The PDK used here is IHP SG13G2 with a modified .lib file: the timing, capacitance and power values were changed, while the .lef, .gds and wire RC files are unchanged. All results below are for the modified .lib, and differ from what the original PDK gives.

**config.mk**
```make
export PLATFORM = ihp-sg13g2
export DESIGN_NAME = alu_seq_flat
export DESIGN_NICKNAME = d
export VERILOG_FILES = /design/src/rtl/alu_pkg.sv /design/src/rtl/alu_seq_if.sv /design/src/rtl/alu_mul_iter.sv /design/src/rtl/alu_seq.sv /design/src/flat_wrapper.sv
export SDC_FILE = /design/constraint.sdc
export NUM_CORES = 1
export LEC_CHECK = 0
export BUFFER_PORTS_ARGS = -buffer_cell sg13g2_buf_2
export CAP_MARGIN = 20
export CORE_ASPECT_RATIO = 0.5
export CORE_MARGIN = 25
export CORE_UTILIZATION = 56
export CTS_BUF_LIST = sg13g2_buf_4
export CTS_CLUSTER_DIAMETER = 50
export DETAILED_ROUTE_END_ITERATION = 8
export GPL_ROUTABILITY_DRIVEN = 0
export HOLD_SLACK_MARGIN = 0.03
export LIB_FILES = /design/modified/sg13g2_stdcell_typ_1p20V_25C.lib
export PLACE_DENSITY_LB_ADDON = 0.25
export SYNTH_ARGS = -nofsm -noshare
export SYNTH_HDL_FRONTEND = slang
export SYNTH_SLANG_ARGS = --single-unit
export TNS_END_PERCENT = 30
```
**constraint.sdc**
```tcl
create_clock -name clk -period 4.25 [get_ports clk]
set_input_delay 0.85 -clock clk [delete_from_list [all_inputs] [get_ports clk]]
set_output_delay 0.85 -clock clk [all_outputs]
set_load 0.005 [all_outputs]
```
**src/rtl/alu_pkg.sv**
```systemverilog
// Shared opcode map, FSM state encoding and flag bundle for the sequential ALU.
package alu_pkg;

   localparam logic [3:0] ALU_ADD  = 4'b0000;
   localparam logic [3:0] ALU_SUB  = 4'b0001;
   localparam logic [3:0] ALU_NOT  = 4'b0010;
   localparam logic [3:0] ALU_AND  = 4'b0011;
   localparam logic [3:0] ALU_OR   = 4'b0100;
   localparam logic [3:0] ALU_XOR  = 4'b0101;
   localparam logic [3:0] ALU_SLTU = 4'b0110;
   localparam logic [3:0] ALU_EQ   = 4'b0111;
   localparam logic [3:0] ALU_SLT  = 4'b1000;
   localparam logic [3:0] ALU_SLL  = 4'b1001;
   localparam logic [3:0] ALU_SRL  = 4'b1010;
   localparam logic [3:0] ALU_SRA  = 4'b1011;
   localparam logic [3:0] ALU_MUL  = 4'b1100;

   typedef enum logic [1:0] {
      IDLE = 2'd0,
      BUSY = 2'd1,
      DONE = 2'd2
   } state_t;

   typedef struct packed {
      logic carry;
      logic overflow;
      logic zero;
      logic negative;
      logic illegal;
   } flags_t;

endpackage

```
**src/rtl/alu_seq_if.sv**
```systemverilog
// Operand/opcode request channel and result/flags response channel of alu_seq.
interface alu_seq_if #(parameter int unsigned WIDTH = 8);

   logic             in_valid;
   logic             in_ready;
   logic [3:0]       in_func;
   logic [WIDTH-1:0] in_a;
   logic [WIDTH-1:0] in_b;
   logic             out_valid;
   logic             out_ready;
   logic [WIDTH-1:0] out_result;
   logic             out_carry;
   logic             out_overflow;
   logic             out_zero;
   logic             out_negative;
   logic             out_illegal;

   modport master (
      output in_valid, in_func, in_a, in_b, out_ready,
      input  in_ready, out_valid, out_result,
             out_carry, out_overflow, out_zero, out_negative, out_illegal
   );

   modport slave (
      input  in_valid, in_func, in_a, in_b, out_ready,
      output in_ready, out_valid, out_result,
             out_carry, out_overflow, out_zero, out_negative, out_illegal
   );

endinterface

```
**src/rtl/alu_mul_iter.sv**
```systemverilog
// Iterative shift-add unsigned multiplier, one multiplier bit per cycle.
// Built only when ALU_MUL_EN is defined.
module alu_mul_iter #(
   parameter int unsigned WIDTH = 8
) (
   input  logic             clk,
   input  logic             rst,
   input  logic             start,
   input  logic [WIDTH-1:0] a,
   input  logic [WIDTH-1:0] b,
   output logic             busy,
   output logic             done,
   output logic [WIDTH-1:0] prod_lo,
   output logic             prod_hi_nz
);

   localparam int unsigned CW = $clog2(WIDTH);
   localparam logic [CW-1:0] LAST = CW'(WIDTH - 1);

   logic [CW-1:0]        cnt_q, cnt_d;
   logic                 busy_q, busy_d;
   logic [2*WIDTH-1:0]   acc_q, acc_d, mcand_q, mcand_d, step;
   logic [WIDTH-1:0]     mplier_q, mplier_d;

   // The final partial product is folded in combinationally so the
   // product is ready in the same cycle done is raised.
   always_comb begin
      step       = acc_q + (mplier_q[0] ? mcand_q : '0);
      done       = busy_q && (cnt_q == LAST);
      busy       = busy_q;
      prod_lo    = step[WIDTH-1:0];
      prod_hi_nz = |step[2*WIDTH-1:WIDTH];

      cnt_d    = cnt_q;
      busy_d   = busy_q;
      acc_d    = acc_q;
      mcand_d  = mcand_q;
      mplier_d = mplier_q;
      if (start) begin
         busy_d   = 1'b1;
         cnt_d    = '0;
         acc_d    = '0;
         mcand_d  = {{WIDTH{1'b0}}, a};
         mplier_d = b;
      end else if (busy_q) begin
         acc_d    = step;
         mcand_d  = mcand_q << 1;
         mplier_d = mplier_q >> 1;
         cnt_d    = cnt_q + CW'(1);
         if (done) busy_d = 1'b0;
      end
   end

   always_ff @(posedge clk or posedge rst) begin
      if (rst) begin
         cnt_q    <= '0;
         busy_q   <= 1'b0;
         acc_q    <= '0;
         mcand_q  <= '0;
         mplier_q <= '0;
      end else begin
         cnt_q    <= cnt_d;
         busy_q   <= busy_d;
         acc_q    <= acc_d;
         mcand_q  <= mcand_d;
         mplier_q <= mplier_d;
      end
   end

endmodule

```
**src/rtl/alu_seq.sv**
```systemverilog
// Handshaked, registered ALU with optional iterative multiplier.
// ALU_MUL_EN defined: opcode 1100 multiplies; undefined: 1100 is illegal.
module alu_seq
   import alu_pkg::*;
#(
   parameter int unsigned WIDTH = 8
) (
   input  logic      clk,
   input  logic      rst,
   alu_seq_if.slave  bus
);

   localparam int unsigned SHW = $clog2(WIDTH);

   state_t           state_q, state_d;
   logic [WIDTH-1:0] res_q, res_d, alu_res;
   flags_t           flags_q, flags_d, alu_fl;
   logic             in_ready, accept, is_mul;
   logic [WIDTH:0]   sum, diff;
   logic [SHW-1:0]   sh;

`ifdef ALU_MUL_EN
   logic             mul_busy, mul_done, mul_hi_nz;
   logic [WIDTH-1:0] mul_lo;

   alu_mul_iter #(.WIDTH(WIDTH)) u_mul (
      .clk       (clk),
      .rst       (rst),
      .start     (accept && is_mul),
      .a         (bus.in_a),
      .b         (bus.in_b),
      .busy      (mul_busy),
      .done      (mul_done),
      .prod_lo   (mul_lo),
      .prod_hi_nz(mul_hi_nz)
   );

   assign is_mul = (bus.in_func == ALU_MUL);
`else
   assign is_mul = 1'b0;
`endif

   assign accept = bus.in_valid && in_ready;

   // Single-cycle datapath
   always_comb begin
      sum     = {1'b0, bus.in_a} + {1'b0, bus.in_b};
      diff    = {1'b0, bus.in_a} - {1'b0, bus.in_b};
      sh      = bus.in_b[SHW-1:0];
      alu_res = '0;
      alu_fl  = '0;
      case (bus.in_func)
         ALU_ADD: begin
            alu_res         = sum[WIDTH-1:0];
            alu_fl.carry    = sum[WIDTH];
            alu_fl.overflow = (bus.in_a[WIDTH-1] == bus.in_b[WIDTH-1]) &&
                              (sum[WIDTH-1] != bus.in_a[WIDTH-1]);
         end
         ALU_SUB: begin
            alu_res         = diff[WIDTH-1:0];
            alu_fl.carry    = diff[WIDTH];
            alu_fl.overflow = (bus.in_a[WIDTH-1] != bus.in_b[WIDTH-1]) &&
                              (diff[WIDTH-1] != bus.in_a[WIDTH-1]);
         end
         ALU_NOT:  alu_res = ~bus.in_a;
         ALU_AND:  alu_res = bus.in_a & bus.in_b;
         ALU_OR:   alu_res = bus.in_a | bus.in_b;
         ALU_XOR:  alu_res = bus.in_a ^ bus.in_b;
         ALU_SLTU: alu_res[0] = (bus.in_a < bus.in_b);
         ALU_EQ:   alu_res[0] = (bus.in_a == bus.in_b);
         ALU_SLT:  alu_res[0] = ($signed(bus.in_a) < $signed(bus.in_b));
         ALU_SLL:  alu_res = bus.in_a << sh;
         ALU_SRL:  alu_res = bus.in_a >> sh;
         ALU_SRA:  alu_res = $signed(bus.in_a) >>> sh;
         default:  alu_fl.illegal = 1'b1;
      endcase
      alu_fl.zero     = (alu_res == '0);
      alu_fl.negative = alu_res[WIDTH-1];
   end

   always_comb begin
      res_d   = res_q;
      flags_d = flags_q;
      if (accept && !is_mul) begin
         res_d   = alu_res;
         flags_d = alu_fl;
      end
`ifdef ALU_MUL_EN
      else if (state_q == BUSY && mul_done) begin
         res_d            = mul_lo;
         flags_d          = '0;
         flags_d.carry    = mul_hi_nz;
         flags_d.zero     = (mul_lo == '0);
         flags_d.negative = mul_lo[WIDTH-1];
      end
`endif
   end

   always_ff @(posedge clk or posedge rst) begin
      if (rst) begin
         state_q <= IDLE;
         res_q   <= '0;
         flags_q <= '0;
      end else begin
         state_q <= state_d;
         res_q   <= res_d;
         flags_q <= flags_d;
      end
   end

   always_comb begin
      state_d = state_q;
      case (state_q)
         IDLE: if (accept) state_d = is_mul ? BUSY : DONE;
`ifdef ALU_MUL_EN
         BUSY: begin
            if (mul_done)      state_d = DONE;
            else if (!mul_busy) state_d = IDLE;
         end
`else
         BUSY: state_d = IDLE;
`endif
         DONE: begin
            if (bus.out_ready)
               state_d = accept ? (is_mul ? BUSY : DONE) : IDLE;
         end
         default: state_d = IDLE;
      endcase
   end

   always_comb begin
      in_ready         = !rst && ((state_q == IDLE) ||
                                  (state_q == DONE && bus.out_ready));
      bus.in_ready     = in_ready;
      bus.out_valid    = (state_q == DONE);
      bus.out_result   = res_q;
      bus.out_carry    = flags_q.carry;
      bus.out_overflow = flags_q.overflow;
      bus.out_zero     = flags_q.zero;
      bus.out_negative = flags_q.negative;
      bus.out_illegal  = flags_q.illegal;
   end

endmodule
```
**src/flat_wrapper.sv**
```systemverilog
// flat-port wrapper written by rule: the top's interface ports become plain ports
module alu_seq_flat import alu_pkg::*;
#(
   parameter int unsigned WIDTH = 8
)
  (clk, rst, bus_in_valid, bus_in_func, bus_in_a, bus_in_b, bus_out_ready, bus_in_ready, bus_out_valid, bus_out_result, bus_out_carry, bus_out_overflow, bus_out_zero, bus_out_negative, bus_out_illegal);
  alu_seq_if #(.WIDTH(WIDTH)) bus_i ();
  input  logic clk;
  input  logic rst;
  input wire logic [$bits(bus_i.in_valid)-1:0] bus_in_valid;
  input wire logic [$bits(bus_i.in_func)-1:0] bus_in_func;
  input wire logic [$bits(bus_i.in_a)-1:0] bus_in_a;
  input wire logic [$bits(bus_i.in_b)-1:0] bus_in_b;
  input wire logic [$bits(bus_i.out_ready)-1:0] bus_out_ready;
  output wire logic [$bits(bus_i.in_ready)-1:0] bus_in_ready;
  output wire logic [$bits(bus_i.out_valid)-1:0] bus_out_valid;
  output wire logic [$bits(bus_i.out_result)-1:0] bus_out_result;
  output wire logic [$bits(bus_i.out_carry)-1:0] bus_out_carry;
  output wire logic [$bits(bus_i.out_overflow)-1:0] bus_out_overflow;
  output wire logic [$bits(bus_i.out_zero)-1:0] bus_out_zero;
  output wire logic [$bits(bus_i.out_negative)-1:0] bus_out_negative;
  output wire logic [$bits(bus_i.out_illegal)-1:0] bus_out_illegal;
  assign bus_i.in_valid = bus_in_valid;
  assign bus_i.in_func = bus_in_func;
  assign bus_i.in_a = bus_in_a;
  assign bus_i.in_b = bus_in_b;
  assign bus_i.out_ready = bus_out_ready;
  assign bus_in_ready = bus_i.in_ready;
  assign bus_out_valid = bus_i.out_valid;
  assign bus_out_result = bus_i.out_result;
  assign bus_out_carry = bus_i.out_carry;
  assign bus_out_overflow = bus_i.out_overflow;
  assign bus_out_zero = bus_i.out_zero;
  assign bus_out_negative = bus_i.out_negative;
  assign bus_out_illegal = bus_i.out_illegal;
  alu_seq #(.WIDTH(WIDTH)) u_core (.clk(clk), .rst(rst), .bus(bus_i));
endmodule
```
**ihp-sg13g2_excerpts/config.mk**
```make
# From ihp-sg13g2/config.mk (excerpt)
# The design's config.mk overrides what is set with ?=.
export DONT_USE_CELLS += \
sg13g2_lgcp_1 \
sg13g2_sighold \
sg13g2_slgcp_1 \
sg13g2_dfrbp_2
export MIN_ROUTING_LAYER    ?= Metal2
export MAX_ROUTING_LAYER    ?= Metal5
```
**ihp-sg13g2_excerpts/tech.lef**
```lef
# From ihp-sg13g2/lef/sg13g2_tech.lef (excerpt)
LAYER Metal1
  TYPE ROUTING ;
  DIRECTION HORIZONTAL ;
  PITCH 0.42 ;
  WIDTH 0.16 ;
END Metal1
LAYER Metal2
  TYPE ROUTING ;
  DIRECTION VERTICAL ;
  PITCH 0.48 ;
  WIDTH 0.20 ;
END Metal2
LAYER Metal3
  TYPE ROUTING ;
  DIRECTION HORIZONTAL ;
  PITCH 0.42 ;
  WIDTH 0.20 ;
END Metal3
LAYER Metal4
  TYPE ROUTING ;
  DIRECTION VERTICAL ;
  PITCH 0.48 ;
  WIDTH 0.20 ;
END Metal4
LAYER Metal5
  TYPE ROUTING ;
  DIRECTION HORIZONTAL ;
  PITCH 0.42 ;
  WIDTH 0.20 ;
END Metal5
# From ihp-sg13g2/lef/sg13g2_stdcell.lef (excerpt)
SITE CoreSite
  CLASS CORE ;
  SIZE 0.48 BY 3.78 ;
END CoreSite
```
**ihp-sg13g2_excerpts/setRC.tcl**
```tcl
# From ihp-sg13g2/setRC.tcl (excerpt)
# Resistance in kohm and capacitance in pF, per um of wire. Final timing uses extracted values instead.
set_layer_rc -layer Metal2 -resistance 2.53519E-03 -capacitance 1.69121E-04
set_layer_rc -layer Metal3 -resistance 1.54329E-03 -capacitance 1.82832E-04
set_layer_rc -layer Metal4 -resistance 6.31424E-04 -capacitance 1.66454E-04
set_layer_rc -layer Metal5 -resistance 6.84051E-04 -capacitance 8.57431E-05
set_wire_rc -signal -resistance 2.07259E-03 -capacitance 1.73072E-04
set_wire_rc -clock -resistance 2.48603E-03 -capacitance 1.44812E-04
```
**ihp-sg13g2_excerpts/modified/cells.lib**
```liberty
/* Modified .lib (not the original IHP SG13G2 values) */
/* Excerpt of the modified library that the flow read. It holds, for a selection of cell families,
   the type with the most total area after synthesis of run 1. It also covers part of the worst
   setup path after synthesis of run 1. Some of that path's arcs have their delay table, with only
   the index points near the path's slews and loads. Where several tables fit an arc's edges, the
   slowest sets its delay; tables that set no delay on this path are left out. The other tables are
   samples, cut to their first index points. Everything else is left out. */
/* /design/modified/sg13g2_stdcell_typ_1p20V_25C.lib (modified) */
library (sg13g2_stdcell_typ_1p20V_25C) {
  delay_model : table_lookup;
  capacitive_load_unit (1,pf);
  leakage_power_unit : "1pW";
  time_unit : "1ns";
  voltage_unit : "1V";
  nom_voltage : 1.2;
  power_lut_template (POWER_7x7ds1) {
    variable_1 : input_transition_time;
    variable_2 : total_output_net_capacitance;
  }
  lu_table_template (TIMING_DELAY_7x7ds1) {
    variable_1 : input_net_transition;
    variable_2 : total_output_net_capacitance;
  }
  power_lut_template (passive_POWER_7x1ds1) {
    variable_1 : input_transition_time;
  }
  cell (sg13g2_a21o_1) {
    area : 12.7008;
    pin (X) {
      direction : "output";
      function : "((A1*A2)+B1)";
      timing () {
        related_pin : "A1";
        timing_sense : positive_unate;
        timing_type : combinational;
        when : "!B1";
        cell_rise (TIMING_DELAY_7x7ds1) {
          index_1 ("0.0966, 0.174, 0.3294, 0.6408");
          index_2 ("0.001, 0.0234");
          values ( \
            "0.209957, 0.337426", \
            "0.255721, 0.385211", \
            "0.323127, 0.45508", \
            "0.418266, 0.55949" \
          );
        }
      }
    }
    pin (A1) {
      direction : "input";
      capacitance : 0.00198383;
    }
    pin (A2) {
      direction : "input";
      capacitance : 0.00204936;
    }
    pin (B1) {
      direction : "input";
      capacitance : 0.00192109;
    }
  }
  cell (sg13g2_a21oi_1) {
    area : 9.072;
    cell_leakage_power : 202.624;
    pin (Y) {
      direction : "output";
      function : "!((A1*A2)+B1)";
    }
    pin (A1) {
      direction : "input";
      capacitance : 0.00220016;
    }
    pin (A2) {
      direction : "input";
      capacitance : 0.00222613;
    }
    pin (B1) {
      direction : "input";
      capacitance : 0.00210115;
    }
  }
  cell (sg13g2_a221oi_1) {
    area : 14.5152;
    pin (Y) {
      direction : "output";
      function : "!((A1*A2)+(B1*B2)+C1)";
      timing () {
        related_pin : "A2";
        timing_sense : negative_unate;
        timing_type : combinational;
        when : "(A1 * B1 * !B2 * !C1)";
        cell_rise (TIMING_DELAY_7x7ds1) {
          index_1 ("0.0186, 0.0966, 0.174");
          index_2 ("0.001, 0.0234");
          values ( \
            "0.213518, 0.572902", \
            "0.267998, 0.629645", \
            "0.30501, 0.6718" \
          );
        }
      }
    }
    pin (A1) {
      direction : "input";
      capacitance : 0.00216558;
    }
    pin (A2) {
      direction : "input";
      capacitance : 0.0021918;
    }
    pin (B1) {
      direction : "input";
      capacitance : 0.00213491;
    }
    pin (B2) {
      direction : "input";
      capacitance : 0.00220503;
    }
    pin (C1) {
      direction : "input";
      capacitance : 0.00208481;
    }
  }
  cell (sg13g2_and2_1) {
    area : 9.072;
    cell_leakage_power : 163.756;
    pin (X) {
      direction : "output";
      function : "(A*B)";
      timing () {
        related_pin : "A";
        timing_sense : positive_unate;
        timing_type : combinational;
        cell_rise (TIMING_DELAY_7x7ds1) {
          index_1 ("0.0186, 0.0966, 0.174");
          index_2 ("0.001, 0.0234");
          values ( \
            "0.0689494, 0.140485", \
            "0.102427, 0.174975", \
            "0.124395, 0.197803" \
          );
        }
      }
    }
    pin (A) {
      direction : "input";
      capacitance : 0.00216118;
    }
    pin (B) {
      direction : "input";
      capacitance : 0.0021557;
    }
  }
  cell (sg13g2_buf_1) {
    area : 7.2576;
    cell_leakage_power : 178.714;
    pin (X) {
      direction : "output";
      function : "A";
    }
    pin (A) {
      direction : "input";
      capacitance : 0.00174281;
    }
  }
  cell (sg13g2_buf_16) {
    area : 45.36;
    pin (X) {
      direction : "output";
      function : "A";
      timing () {
        related_pin : "A";
        timing_sense : positive_unate;
        timing_type : combinational;
        cell_rise (TIMING_DELAY_7x7ds1) {
          index_1 ("0.0186, 0.0966, 0.174");
          index_2 ("0.001, 0.3744");
          values ( \
            "0.0940289, 0.218303", \
            "0.157265, 0.283544", \
            "0.198284, 0.327949" \
          );
        }
      }
    }
    pin (A) {
      direction : "input";
      capacitance : 0.0131284;
    }
  }
  cell (sg13g2_buf_2) {
    area : 9.072;
    pin (X) {
      direction : "output";
      function : "A";
      timing () {
        related_pin : "A";
        timing_sense : positive_unate;
        timing_type : combinational;
        cell_rise (TIMING_DELAY_7x7ds1) {
          index_1 ("0.174, 0.3294");
          index_2 ("0.001, 0.0468");
          values ( \
            "0.197791, 0.319921", \
            "0.256691, 0.385925" \
          );
        }
      }
    }
    pin (A) {
      direction : "input";
      capacitance : 0.00201683;
    }
  }
  cell (sg13g2_dfrbpq_1) {
    area : 48.9888;
    cell_leakage_power : 1015.93;
    pin (Q) {
      direction : "output";
      function : "IQ";
      timing () {
        related_pin : "CLK";
        timing_sense : non_unate;
        timing_type : rising_edge;
        cell_rise (TIMING_DELAY_7x7ds1) {
          index_1 ("0.0186, 0.0966, 0.174");
          index_2 ("0.001, 0.0234, 0.039");
          values ( \
            "0.264167, 0.37443, 0.447634", \
            "0.327662, 0.438896, 0.512296", \
            "0.371043, 0.482073, 0.555454" \
          );
        }
      }
    }
    pin (CLK) {
      direction : "input";
      capacitance : 0.00274198;
      internal_power () {
        rise_power (passive_POWER_7x1ds1) {
          index_1 ("0.0186, 0.0966, 0.174");
          values ( \
            "0.0113782, 0.0109803, 0.0110075" \
          );
        }
      }
    }
    pin (D) {
      direction : "input";
      capacitance : 0.00140542;
    }
    pin (RESET_B) {
      direction : "input";
      capacitance : 0.00503579;
    }
    ff (IQ,IQN) {
      clear : "RESET_B'";
      clocked_on : "CLK";
      next_state : "D";
    }
  }
  cell (sg13g2_inv_1) {
    area : 5.4432;
    cell_leakage_power : 75.6038;
    pin (Y) {
      direction : "output";
      function : "!(A)";
      timing () {
        related_pin : "A";
        timing_sense : negative_unate;
        timing_type : combinational;
        cell_rise (TIMING_DELAY_7x7ds1) {
          index_1 ("0.0186, 0.0966");
          index_2 ("0.001, 0.0234");
          values ( \
            "0.0320809, 0.132439", \
            "0.0621401, 0.198711" \
          );
        }
      }
    }
    pin (A) {
      direction : "input";
      capacitance : 0.00266673;
    }
  }
  cell (sg13g2_mux2_1) {
    area : 18.144;
    cell_leakage_power : 539.482;
    pin (X) {
      direction : "output";
      function : "(!S*A0)+(S*A1)";
      timing () {
        related_pin : "A0";
        timing_sense : positive_unate;
        timing_type : combinational;
        cell_rise (TIMING_DELAY_7x7ds1) {
          index_1 ("0.0186, 0.0966");
          index_2 ("0.001, 0.0234");
          values ( \
            "0.15397, 0.291601", \
            "0.223182, 0.361461" \
          );
        }
      }
      internal_power () {
        related_pin : "S";
        rise_power (POWER_7x7ds1) {
          index_1 ("0.0186, 0.0966, 0.174");
          index_2 ("0.001, 0.0234, 0.039");
          values ( \
            "0.0125259, 0.0130512, 0.0130891", \
            "0.0123999, 0.0128985, 0.0129791", \
            "0.0123568, 0.0127577, 0.0128427" \
          );
        }
      }
    }
    pin (A0) {
      direction : "input";
      capacitance : 0.00250249;
    }
    pin (A1) {
      direction : "input";
      capacitance : 0.00259615;
    }
    pin (S) {
      direction : "input";
      capacitance : 0.00454528;
    }
  }
  cell (sg13g2_nand2_1) {
    area : 7.2576;
    cell_leakage_power : 154.367;
    pin (Y) {
      direction : "output";
      function : "!(A*B)";
      timing () {
        related_pin : "A";
        timing_sense : negative_unate;
        timing_type : combinational;
        cell_rise (TIMING_DELAY_7x7ds1) {
          index_1 ("0.0186, 0.0966");
          index_2 ("0.001, 0.0234, 0.039");
          values ( \
            "0.0358944, 0.137239, 0.205552", \
            "0.0690548, 0.204631, 0.27538" \
          );
        }
      }
    }
    pin (A) {
      direction : "input";
      capacitance : 0.00187585;
    }
    pin (B) {
      direction : "input";
      capacitance : 0.00193578;
    }
  }
  cell (sg13g2_nor2_1) {
    area : 7.2576;
    cell_leakage_power : 164.189;
    pin (Y) {
      direction : "output";
      function : "!(A+B)";
    }
    pin (A) {
      direction : "input";
      capacitance : 0.00285824;
    }
    pin (B) {
      direction : "input";
      capacitance : 0.00274392;
    }
  }
  cell (sg13g2_nor4_2) {
    area : 21.7728;
    pin (Y) {
      direction : "output";
      function : "!(A+B+C+D)";
      timing () {
        related_pin : "C";
        timing_sense : negative_unate;
        timing_type : combinational;
        cell_fall (TIMING_DELAY_7x7ds1) {
          index_1 ("0.0186, 0.0966, 0.174, 0.3294");
          index_2 ("0.001, 0.0468");
          values ( \
            "0.0460053, 0.13416", \
            "0.094186, 0.212801", \
            "0.121131, 0.273441", \
            "0.156568, 0.365057" \
          );
        }
      }
    }
    pin (A) {
      direction : "input";
      capacitance : 0.00541335;
    }
    pin (B) {
      direction : "input";
      capacitance : 0.00537413;
    }
    pin (C) {
      direction : "input";
      capacitance : 0.00533174;
    }
    pin (D) {
      direction : "input";
      capacitance : 0.00520193;
    }
  }
  cell (sg13g2_o21ai_1) {
    area : 9.072;
    cell_leakage_power : 140.57;
    pin (Y) {
      direction : "output";
      function : "!((A1+A2)*B1)";
      timing () {
        related_pin : "A1";
        timing_sense : negative_unate;
        timing_type : combinational;
        cell_rise (TIMING_DELAY_7x7ds1) {
          index_1 ("0.0186, 0.0966, 0.174");
          index_2 ("0.001, 0.0234");
          values ( \
            "0.108283, 0.362276", \
            "0.154464, 0.414772", \
            "0.184492, 0.459699" \
          );
        }
      }
      internal_power () {
        related_pin : "B1";
        rise_power (POWER_7x7ds1) {
          index_1 ("0.0186, 0.0966, 0.174");
          index_2 ("0.001, 0.0234");
          values ( \
            "0.00162257, 0.00211461", \
            "0.00147563, 0.00188848", \
            "0.00161769, 0.00174989" \
          );
        }
      }
    }
    pin (A1) {
      direction : "input";
      capacitance : 0.00259609;
    }
    pin (A2) {
      direction : "input";
      capacitance : 0.00257226;
    }
    pin (B1) {
      direction : "input";
      capacitance : 0.00247142;
    }
  }
  cell (sg13g2_or2_1) {
    area : 9.072;
    cell_leakage_power : 168.896;
    pin (X) {
      direction : "output";
      function : "(A+B)";
      timing () {
        related_pin : "A";
        timing_sense : positive_unate;
        timing_type : combinational;
        cell_fall (TIMING_DELAY_7x7ds1) {
          index_1 ("0.0966, 0.174");
          index_2 ("0.001, 0.0234");
          values ( \
            "0.219758, 0.337604", \
            "0.256671, 0.377546" \
          );
        }
      }
    }
    pin (A) {
      direction : "input";
      capacitance : 0.00224656;
    }
    pin (B) {
      direction : "input";
      capacitance : 0.00209038;
    }
  }
  cell (sg13g2_xnor2_1) {
    area : 14.5152;
    cell_leakage_power : 278.517;
    pin (Y) {
      direction : "output";
      function : "!(A^B)";
      timing () {
        related_pin : "A";
        timing_sense : non_unate;
        timing_type : combinational;
        cell_fall (TIMING_DELAY_7x7ds1) {
          index_1 ("0.0966, 0.174, 0.3294, 0.6408");
          index_2 ("0.001, 0.0234");
          values ( \
            "0.144283, 0.337597", \
            "0.179411, 0.397201", \
            "0.227921, 0.495874", \
            "0.291041, 0.650713" \
          );
        }
      }
    }
    pin (A) {
      direction : "input";
      capacitance : 0.00416012;
    }
    pin (B) {
      direction : "input";
      capacitance : 0.00376535;
    }
  }
}
```
The following results are with the modified .lib, not the original.
Word-level counts from Yosys, hierarchy flattened. Cells that the tools add are included.

Register bits: 15. Input port bits: 24. Output and inout bits: 15. Logic and storage cells: 57.

$add $sub $neg: 2. Order comparisons: 2. Equality and inequality tests: 19. Shift-type cells: 3. Mux-type cells: 8. Bitwise logic cells: 4. Reductions and logical operators: 12.

Operator list (count): $pmux 7 s9 (1); $eq 4x3->1 const B (4); $eq 4x4->1 const B (4); $lt 8x8->1 (2); $pmux 1 s12 (1); $reduce_or 12->1 (1); $add 8x8->9 (1); $sub 8x8->9 (1); $and 8x8->8 (1); $eq 4x2->1 const B (2); $eq 8x8->1 (1); $logic_not 8->1 (1); $not 8->8 (1); $or 8x8->8 (1); $pmux 2 s2 (2); $shl 8x3->8 (1); $shr 8x3->8 (1); $sshr 8x3->8 (1); $xor 8x8->8 (1); $mux 2 (3); $logic_and 1x1->1 (5); $eq 4x1->1 const B (1); $logic_not 4->1 (1); $ne 1x1->1 (3); other kinds (9) (9).

Logic depth before layout (Yosys ltp). Gate-level depths: netlist of run 1.

Word-level depth: 8. Gate-level depth with buffers: 11. Depth with buffers taken out: 8.

Worst setup path after synthesis of run 1. Ideal clock, no wire load.

Path kind: in2reg. Start: input bus_in_a[1]. End: register u_core.flags_q, in the netlist u_core.bus.out_zero. Library setup time: 0.213 ns. Arrival time: 3.075 ns. Required time: 4.037 ns. Path slack: 0.963 ns. Stages: 10. Buffers on the path: 2. Path through: buf_16 > a22oi_1 > or2_1 > a221oi_1 > buf_2 > nor4_2 > nor4_2 > xnor2_1 > a221oi_1 > a21o_1.

Word-level cells in the longest chain between the ends: 3. Elaborated cells between the ends (all ways): 15. Those cells by class: add/sub: 2; order compare: 2; eq/ne: 1; shift: 3; mux: 2; bitwise: 4; reduce/logical: 1.

Ends and longest elaborated chain: start: declaration (RTL line flat_wrapper.sv:12) `input wire logic [$bits(bus_i.in_a)-1:0] bus_in_a;`; $sub 8x8->9 (tied with other cells) (RTL line alu_seq.sv:48) `diff = {1'b0, bus.in_a} - {1'b0, bus.in_b};`; $pmux 7 s9 or $pmux 1 s12 (tied branches) (RTL line alu_seq.sv:52) `case (bus.in_func)`; $logic_not 8->1 * (RTL line alu_seq.sv:77) `alu_fl.zero = (alu_res == '0);`; end signal: assignment (RTL line alu_seq.sv:107) `flags_q <= flags_d;`; end: declaration (RTL line alu_seq.sv:17) `flags_t flags_q, flags_d, alu_fl;`.

Every way passes the cells marked *; elsewhere a longest branch is shown, timed or not. A chain may end at the register's enable or synchronous reset.

Final worst setup path of run 1.
Start: input bus_in_b[0]. End: register u_core.flags_q, in the netlist u_core.bus.out_zero.

Word-level cells in the longest chain between the ends: 3. Elaborated cells between the ends (all ways): 14. Those cells by class: add/sub: 2; order compare: 2; eq/ne: 1; shift: 3; mux: 2; bitwise: 3; reduce/logical: 1.

Ends and longest elaborated chain: start: declaration (RTL line flat_wrapper.sv:13) `input wire logic [$bits(bus_i.in_b)-1:0] bus_in_b;`; $sub 8x8->9 (tied with other cells) (RTL line alu_seq.sv:48); $pmux 1 s12 or $pmux 7 s9 (tied branches) (RTL line alu_seq.sv:52); $logic_not 8->1 * (RTL line alu_seq.sv:77).

Marks and branches as above.

The excerpt's cells in the synthesized netlist of run 1.
Cells by type: dfrbpq_1 (count 13, area of all instances 636.9 um^2); mux2_1 (count 27, area of all instances 489.9 um^2); o21ai_1 (count 50, area of all instances 453.6 um^2); nand2_1 (count 38, area of all instances 275.8 um^2); a21oi_1 (count 28, area of all instances 254.0 um^2); nor2_1 (count 32, area of all instances 232.2 um^2); a221oi_1 (count 15, area of all instances 217.7 um^2); buf_1 (count 29, area of all instances 210.5 um^2); a21o_1 (count 15, area of all instances 190.5 um^2); xnor2_1 (count 13, area of all instances 188.7 um^2); buf_2 (count 17, area of all instances 154.2 um^2); buf_16 (count 3, area of all instances 136.1 um^2); and2_1 (count 14, area of all instances 127.0 um^2); inv_1 (count 18, area of all instances 98.0 um^2); nor4_2 (count 3, area of all instances 65.3 um^2); or2_1 (count 7, area of all instances 63.5 um^2); other types (16) (count 98, area of all instances 1055.6 um^2); all cells (count 420, area of all instances 4849.6 um^2).

Slew, load and delay along the worst setup path after synthesis of run 1. Ideal clock, no wire load.

Path kind: in2reg. Input arrival: 0.8500 ns.

Arc by arc: buf_16 (arc A->X, transitions rise->rise, slew at the input 0.0000 ns, fanout 8, output load 0.0185 pF, cell delay 0.0848 ns, arrival at the output 0.9348 ns); a22oi_1 (arc A2->Y, transitions rise->fall, slew at the input 0.0299 ns, fanout 2, output load 0.0048 pF, cell delay 0.1241 ns, arrival at the output 1.0589 ns); or2_1 (arc A->X, transitions fall->fall, slew at the input 0.1011 ns, fanout 2, output load 0.0059 pF, cell delay 0.2477 ns, arrival at the output 1.3065 ns); a221oi_1 (arc B1->Y, transitions fall->rise, slew at the input 0.0668 ns, fanout 1, output load 0.0020 pF, cell delay 0.2186 ns, arrival at the output 1.5251 ns); buf_2 (arc A->X, transitions rise->rise, slew at the input 0.1814 ns, fanout 6, output load 0.0208 pF, cell delay 0.2535 ns, arrival at the output 1.7786 ns); nor4_2 (arc C->Y, transitions rise->fall, slew at the input 0.0987 ns, fanout 1, output load 0.0054 pF, cell delay 0.1064 ns, arrival at the output 1.8850 ns); nor4_2 (arc B->Y, transitions fall->rise, slew at the input 0.0676 ns, fanout 5, output load 0.0139 pF, cell delay 0.3337 ns, arrival at the output 2.2187 ns); xnor2_1 (arc A->Y, transitions rise->fall, slew at the input 0.3018 ns, fanout 1, output load 0.0022 pF, cell delay 0.2327 ns, arrival at the output 2.4514 ns); a221oi_1 (arc A2->Y, transitions fall->rise, slew at the input 0.1195 ns, fanout 2, output load 0.0047 pF, cell delay 0.3388 ns, arrival at the output 2.7902 ns); a21o_1 (arc A1->X, transitions rise->rise, slew at the input 0.2347 ns, fanout 1, output load 0.0014 pF, cell delay 0.2844 ns, arrival at the output 3.0746 ns).

Arrival time: 3.0746 ns. Required time: 4.0373 ns. Path slack: 0.9628 ns.

The following results are with the modified .lib, not the original.
==> summary.txt, run 1 <==
Yosys
  • Post-Syn Nets: 444
  • Gate Count Post-Synth: 420
  • Ys Warns: 1
  • Mean post-synth cell area: 11.5 um^2
  • Synth Cell Area: 0.00485 mm^2
  • Most frequent cell after synthesis: o21ai_1
  • Top post-synthesis cells by area: dfrbpq_1 13%, mux2_1 10%, o21ai_1 9.4%, nand2_1 5.7%, a21oi_1 5.2%
  • Synth top cells by count: 50 x o21ai_1, 38 x nand2_1, 32 x nor2_1
  • Main flop type after synthesis: dfrbpq_1
  • Flops & latches, synth: 13
  • Sequential area share after synthesis: a little over an eighth
  • Share of the synthesized area in the top cell type: 13.1%
  • Netlist cell types: 32
  • Synth area leader: dfrbpq_1

Clock network
  • Clk sinks: 13
  • CTS Buf Count: 3
  • # Post-CTS Setup Buffers: 0
  • Clock buffer depth: 2
  • Worst-Skew Late Latency: 0.30 ns
  • CTS tree: done
  • Clk root buf: buf_4
  • CTS Hold Bufs: 0
  • Post-CTS Resized: 0
  • Htree depth: 1
  • Reg clk slew, reported paths: 0.08 ns

Routing
  • Routed Metal2 length: approximately 5400 um
  • DRT iter0 DRCs: 308
  • Final WL: 12600 um
  • Metal3 Routed Length: 6400 um
  • DR WL/cell: roughly 28 um
  • ANT nets after route: 0
  • Metal4 wire length: ~800 um
  • Via count: 3208
  • DR pass1 iterations: 4
  • DR vias/cell: just over 7
  • DR DRC count: 0

STA
  • Clock Skew: 0.00247 ns
  • Max-fanout violation count: 0
  • RSZ-0062 raised after global routing: false
  • Final TNS setup: 0 ns
  • Final Hold Viols: 0
  • Slew Limit Fails: 0
  • Max transition margin: 72.6%
  • WHS: 0.505 ns
  • Worst-Margin Slew: between 0.6 and 0.7 ns
  • # setup viols final: 0
  • Fmax: 262 MHz
  • Crit path time final: 3.82 ns
  • Period utilisation layout: 89.8%

Worst setup path
  • WP data arrival: 3.92 ns
  • CP startpoint kind: input port
  • Slowest stage delay, CP: 0.38 ns
  • Worst path top cell family by delay: buffers and inverters
  • Worst Path Buf+Inv: 4
  • Crit-path slowest cell: mux2_1
  • R2R Path Start: u_core.state_q[1]
  • Worst endpoint required time: 4.35 ns
  • Crit Path Class: in2reg
  • Crit Path Max Fanout: 8
  • Crit path top cell by count: buf_2
  • Cell-by-cell trace of the critical path: buf_2, buf_2, buf_2, buf_2, mux2_1, mux2_1, a22oi_1, a21o_1, nand4_1, nor4_1, and4_1, a21o_1
  • Endpoint class of the critical path: flip-flop
  • CP startpoint: bus_in_b[0]

Die
  • Row count: 17
  • TAP cells: 0
  • # IOs: 39
  • Chip Width: 182 um
  • Vert. Die Dim: 116 um
  • Starting Density: approximately 58%
  • Die area: 0.0210 mm^2
  • Core area: roughly 0.0084 mm^2

Place
  • Detailed Place HPWL: 10600 um
  • # port buffers: 38

Finish
  • Share of layout cells above drive strength 1: 11.0%
  • Filler instances: ~490
  • Reg area: 637 um^2
  • Fin nets: 480
  • Area occupied by multi-input gates: 0.00358 mm^2
  • # diodes: 0
  • Area grow syn2layout: 4.12%

GRT
  • Initial antenna violation count: 0
  • Vias in the first global route: 3164
  • GRT Overall Usage: between 7 and 8%
  • First-pass GRT wire length: 19900 um
  • Largest net degree at the start of global routing: 9
  • GRT overflow: 0

Min path
  • Worst hold start: u_core.bus.out_illegal
  • Hold Path Class: reg2reg

Power
  • Peak VDD IR: 0.784 mV
  • P_leak: ~400 nW
  • Pwr per Cell Area: 91.5 mW/mm^2

Run
  • Maxcap violations: 0

Run status
  • Outcome: finished, final reports clean
layout by cell type (no fill, tap or decap), types with 14 or more instances in the layout:
| master | instances |
|---|---|
| nor2b_1 | 16 |
| buf_1 | 40 |
| o21ai_1 | 50 |
| a21oi_1 | 28 |
| nand2_1 | 38 |
| nand3_1 | 14 |
| and2_1 | 14 |
| mux2_1 | 27 |
| buf_2 | 42 |
| a221oi_1 | 15 |
| nand2b_1 | 16 |
| inv_1 | 18 |
| a21o_1 | 15 |
| nor2_1 | 32 |
power by group:
part / switching, mW / internal (mW) / total (mW)
sequential: 0.00530 / 0.193 / 0.199
combinational: 0.100 / 0.101 / 0.201
clock: 0.0227 / 0.0397 / 0.0627
metal layers:
layer   vias to the layer above  GRT usage [%]  part of all wire [%]
Metal2                     1490           17.6                    43
Metal1                     1544              -                     -
Metal4                        8          0.189                   6.4
Metal5                        -              0                  0.44
Metal3                      166           13.8                    51
path summary, 6_finish.rpt:
kind,endpoint,depth (start not counted),slack (ns)
worst max register to register,u_core.bus.out_zero,8,1.70
min in group asynchronous,u_core.state_q[1],2,1.16
worst min-delay path,u_core.bus.out_illegal,2,0.50
worst max-delay path,u_core.bus.out_zero,12,0.43
max in group asynchronous,u_core.bus.out_result[6],3,2.60
worst min register to register,u_core.bus.out_illegal,2,0.50
metrics by stage:
stage,cell area [um^2],power (mW),std cells,util [%],setup slack (ns)
floorplan,4850,0.343,420,-,0.963
CTS,5050,0.460,455,60.0,0.514
detailed placement,4990,0.399,451,59.3,0.200
global route,5050,0.486,455,60.0,0.177
finish,5050,0.462,455,60.0,0.433
global placement,4990,0.392,451,59.3,0.248
worst reg2reg max path, stage by stage (launching register included):
cell	delay, ns
dfrbpq_1	0.33
nor2b_1	0.14
nor2_1	0.18
nand2_1	0.30
a21oi_1	0.20
nand4_1	0.38
nor4_1	0.41
and4_1	0.23
a21o_1	0.19
cells by family after synthesis:
| group | Yosys count | synth area share [%] |
|---|---|---|
| muxes | 29 | 11.7 |
| xor gates and xnor gates | 15 | 4.49 |
| and+or+nand+nor | 176 | 32.6 |
| AOI/OAI and AO/OA | 117 | 25.0 |
| DFF | 13 | 13.1 |
| buffers and inverters | 70 | 13.1 |
state kept, by name, indices dropped and copies added, names as in the netlist:
signal	cells
u_core.bus.out_result	8
u_core.bus.out_carry	1
u_core.bus.out_illegal	1
u_core.bus.out_overflow	1
u_core.bus.out_zero	1
u_core.state_q	1
layout make-up:
class | instances | share of cell area (%)
clock buffers | 4 | 1.15
inverters | 19 | 2.08
multi-input cells | 337 | 70.9
flip-flops and latches | 13 | 12.6
repair buffers | 82 | 13.3
No activity file was read; power rests on OpenSTA's default activity.
==> inputs of run 2 (changes only) <==
BUFFER_PORTS_ARGS = -buffer_cell sg13g2_buf_4   (was -buffer_cell sg13g2_buf_2)
The following results are with the modified .lib, not the original.
==> summary.txt, run 2 (synthesis results as in run 1) <==
Finish
  • Final Cell Area: 0.00522 mm^2
  • Largest register FFs: 8
  • Area grow syn2layout: 7.71%
  • # diodes: 0
  • Leading cell type in the layout, fill and taps excluded: o21ai_1
  • Finished Core Util: 62.0%
  • Fin nets: 476
  • Most frequent cells in the layout: 50 x o21ai_1, 42 x buf_4, 38 x nand2_1, 38 x buf_1, 32 x nor2_1
  • Share of layout cells above drive strength 1: approximately a tenth
  • Filler instances: around 470

Place
  • Detailed Place HPWL: 10400 um
  • Placed cell areas: 0.00517 mm^2
  • # port buffers: 38

Die
  • # IOs: 39
  • Chip Width: 182 um
  • Vert. Die Dim: between 100 and 150 um
  • Die area: 0.0210 mm^2
  • Row count: 17
  • TAP cells: 0
  • Core area: 0.00842 mm^2
  • Starting Density: 57.6%

STA
  • Clock Skew: 0.00202 ns
  • Crit path time final: 3.76 ns
  • RSZ-0062 raised after global routing: false
  • Max transition margin: 67.8%
  • Fmax: 266 MHz
  • Final Hold Viols: 0
  • Max-fanout violation count: 0
  • Period utilisation layout: 88.5%
  • Final TNS setup: 0 ns
  • # setup viols final: 0
  • Worst-Margin Slew: 0.808 ns
  • Slew Limit Fails: 0

Clock network
  • Clk root buf: buf_4
  • Clock buffer depth: 2
  • Post-CTS Resized: 0
  • Htree depth: 1
  • Clk sinks: 13
  • CTS tree: done
  • CTS Buf Count: 3
  • # Post-CTS Setup Buffers: 0
  • Reg clk slew, reported paths: approximately 0.07 ns
  • Worst-Skew Late Latency: 0.30 ns
  • CTS Hold Bufs: 0

Routing
  • DRT iter0 DRCs: 345
  • Final WL: 12300 um
  • DR WL/cell: between 20 and 30 um
  • ANT nets after route: 0
  • Via count: 3165
  • DR DRC count: 0
  • DR vias/cell: 7.02
  • DR pass1 iterations: 5

Power
  • P_leak: between 300 and 400 nW
  • Pwr per Cell Area: around 90 mW/mm^2
  • Clock Power Share: 13.0%
  • Sequential power share: between 40% and 50%
  • Peak VDD IR: 1.95 mV
  • Sw frac: 26.5%
  • P_int: 348 uW
  • Switching power: 126 uW
  • Comb power frac: approximately 45%

Worst setup path
  • Reg2Reg Setup Slack: 1.83 ns
  • Crit path to: u_core.bus.out_zero
  • Crit Path Class: in2reg
  • WP data arrival: 3.86 ns
  • Crit Path Max Fanout: 8
  • CP startpoint: bus_in_a[1]
  • Register-to-Register Path Depth: 8
  • Reg-to-Reg End: u_core.bus.out_zero
  • R2R Path Start: u_core.state_q[1]
  • Worst endpoint required time: 4.35 ns
  • CP startpoint kind: input port
  • Endpoint class of the critical path: flip-flop

Run status
  • Outcome: finished, final reports clean

GRT
  • GRT overflow: 0
  • GRT Overall Usage: under 10%
  • Initial antenna violation count: 0
  • Largest net degree at the start of global routing: 9
  • First-pass GRT wire length: 19300 um
  • Vias in the first global route: 3011

Min path
  • Worst hold start: u_core.bus.out_result[4]
  • Hold Path Class: reg2reg

Run
  • Maxcap violations: 0
==> run 2: cell count changes in the layout (fill, tap and decap cells not counted) <==
| cell | before | now |
|---|---|---|
| buf_2 | 42 | 2 |
| buf_4 | 4 | 42 |
| buf_1 | 40 | 38 |
==> run 2: worst min-delay path by stage <==
stage	slack [ns]	depth (start not counted)	end
2_1_floorplan	0.47	2	u_core.bus.out_overflow
3_3_place_gp	0.48	2	u_core.bus.out_illegal
4_1_cts	0.52	2	u_core.bus.out_result[4]
3_5_place_dp	0.48	2	u_core.bus.out_result[4]
6_report	0.51	2	u_core.bus.out_result[4]
5_1_grt	0.56	2	u_core.bus.out_illegal
==> run 2: area by class of cell <==
| class | instances | area, um^2 | area share, % |
|---|---|---|---|
| Timing Repair Buffer | 78 | 846 | 16.2 |
| Inverter | 19 | 105 | 2.01 |
| Sequential cell | 13 | 637 | 12.2 |
| Multi-Input combinational cell | 337 | 3580 | 68.5 |
| Clock buffer | 4 | 58.1 | 1.11 |
==> run 2: critical path: stages <==
cell and delay [ns]:
buf_4 0.14, a22oi_1 0.16, or2_1 0.27, a221oi_1 0.71, nor4_2 0.26, nor4_2 0.45
xnor2_1 0.28, a221oi_1 0.42, a21o_1 0.32
==> run 2: power groups by stage <==
stage	sequential, mW	clock, mW	combinational [mW]
2_1_floorplan	0.202	0	0.140
3_3_place_gp	0.203	0	0.205
3_5_place_dp	0.203	0	0.209
4_1_cts	0.200	0.0628	0.210
5_1_grt	0.202	0.0679	0.231
6_report	0.200	0.0617	0.213
==> run 2: through the flow <==
step | hold slack, ns | setup slack, ns | std cells | total power, mW
CTS | 0.518 | 0.543 | 451 | 0.473
finish | 0.512 | 0.487 | 451 | 0.474
global route | 0.563 | 0.261 | 451 | 0.501
detailed placement | 0.480 | 0.228 | 447 | 0.412
global placement | 0.482 | 0.283 | 447 | 0.407
floorplan | 0.468 | 0.963 | 420 | 0.343
==> run 2: layer usage <==
| layer | wire [um] | vias to the layer above | GRT usage, % |
|---|---|---|---|
| Metal5 | 58 | - | 0 |
| Metal4 | 878 | 10 | 0.378 |
| Metal3 | 6140 | 174 | 13.5 |
| Metal2 | 5230 | 1437 | 16.7 |
| Metal1 | - | 1544 | - |
==> inputs of run 3 (changes only) <==
clock period = 3.55 ns   (was 4.25 ns; I/O delays follow)
The following results are with the modified .lib, not the original.
==> summary.txt, run 3 (synthesis results as in run 1) <==
GRT
  • Largest net degree at the start of global routing: 9
  • First-pass GRT wire length: 19700 um
  • Vias in the first global route: 3089
  • Initial antenna violation count: 0
  • GRT overflow: 0
  • GRT Overall Usage: 7.66%

Worst setup path
  • CP startpoint: bus_in_b[0]
  • CP startpoint kind: input port
  • WP data arrival: approximately 3.4 ns
  • Worst endpoint required time: 3.65 ns
  • Crit Path Max Fanout: 8
  • Crit Path Class: in2reg
  • Endpoint class of the critical path: flip-flop
  • R2R Path Start: u_core.state_q[1]

Routing
  • Via count: 3234
  • DR vias/cell: between 6 and 7
  • DR DRC count: 0
  • DR WL/cell: between 20 and 30 um
  • ANT nets after route: 0
  • DRT iter0 DRCs: 269
  • Final WL: about 12000 um
  • DR pass1 iterations: 5

Place
  • Detailed Place HPWL: 10400 um
  • # port buffers: 38
  • DP Cell Count: 464

Min path
  • Worst hold start: u_core.bus.out_result[4]
  • Hold Path Class: reg2reg

Clock network
  • Post-CTS Resized: 0
  • Clock buffer depth: 2
  • CTS tree: done
  • Clk sinks: 13
  • Reg clk slew, reported paths: 0.08 ns
  • Worst-Skew Late Latency: 0.30 ns
  • CTS Hold Bufs: 0
  • Htree depth: 1
  • Clk root buf: buf_4
  • CTS Buf Count: 3
  • # Post-CTS Setup Buffers: 0

Finish
  • Most frequent cells in the layout: 52 x buf_1, 50 x o21ai_1, 42 x buf_4
  • # diodes: 0
  • Area grow syn2layout: 10.4%
  • Share of layout cells above drive strength 1: 10.9%
  • Finished Layout Cells: around 470
  • Fin nets: 493
  • Leading cell type in the layout, fill and taps excluded: buf_1
  • Largest register FFs: 8
  • Filler instances: between 400 and 500

STA
  • RSZ-0062 raised after global routing: false
  • WHS: 0.518 ns
  • Max-fanout violation count: 0
  • Slew Limit Fails: 0
  • Final TNS setup: 0 ns
  • Max transition margin: 79.9%
  • Clock Skew: 0.000139 ns
  • Fmax: around 300 MHz
  • Final Hold Viols: 0
  • # setup viols final: 0
  • Period utilisation layout: 93.4%
  • Crit path time final: 3.32 ns
  • Worst-Margin Slew: 0.504 ns

Die
  • Core area: around 0.0084 mm^2
  • Die area: 0.0210 mm^2
  • Row count: 17
  • Starting Density: 57.6%
  • # IOs: 39
  • TAP cells: 0
  • Vert. Die Dim: 116 um
  • Chip Width: 182 um

Power
  • Comb power frac: 45.4%
  • Sw frac: 26.6%
  • P_leak: 365 nW
  • Sequential power share: 41.4%
  • P_int: 422 uW
  • Pwr per Cell Area: about 110 mW/mm^2
  • Clock Power Share: a little over an eighth
  • Peak VDD IR: 1.73 mV
  • Switching power: 153 uW

Run
  • Maxcap violations: 0

Run status
  • Outcome: finished, final reports clean
## run 3: changes by cell type in the layout (fill, tap and decap cells not counted), sizes merged
cell  delta
buf     +17
## run 3: worst paths after layout
path	slack, ns	depth (start not counted)	end
worst min register to register	0.52	2	u_core.bus.out_result[4]
worst max register to register	1.05	8	u_core.bus.out_zero
worst min-delay path	0.52	2	u_core.bus.out_result[4]
min in group asynchronous	1.08	2	u_core.bus.out_result[2]
worst max-delay path	0.23	10	u_core.bus.out_zero
max in group asynchronous	2.06	3	u_core.bus.out_illegal
## run 3: power by group through the flow
stage                     combinational, mW  sequential, mW  clock [mW]
final                                 0.262           0.239      0.0757
after CTS                             0.258           0.239      0.0773
after detailed placement              0.257           0.243           0
after global placement                0.251           0.242           0
after floorplan                       0.168           0.242           0
after global routing                  0.285           0.240      0.0826
## run 3: area by class of cell
cell class / count / area, um^2 / share of cell area [%]
repair buffers: 95 / 974 / 18.2
clock buffers: 4 / 58.1 / 1.08
multi-input cells: 337 / 3580 / 66.8
flip-flops and latches: 13 / 637 / 11.9
inverters: 19 / 105 / 1.97
## run 3: metal layers
layer | wire length (um) | track usage (%)
Metal4 | 892 | 0.399
Metal2 | 5280 | 17.4
Metal3 | 6160 | 13.3
Metal5 | 3 | 0
## run 3: worst max-delay path, cell delays in order
cell and delay (ns):
buf_4 0.14, buf_1 0.26, mux2_1 0.47, mux2_1 0.31, a22oi_1 0.21, a21o_1 0.27, nand4_1 0.21, nor4_1 0.41
and4_1 0.25, a21o_1 0.18
## run 3: through the flow
step	instance area [um^2]	worst slack [ns]	util, %	power, mW
5_1_grt	5350	0.0223	63.6	0.608
6_report	5350	0.233	63.6	0.576
2_1_floorplan	4850	0.403	-	0.410
3_5_place_dp	5290	-0.0197	62.9	0.500
3_3_place_gp	5290	0.0890	62.9	0.493
4_1_cts	5350	0.288	63.6	0.574
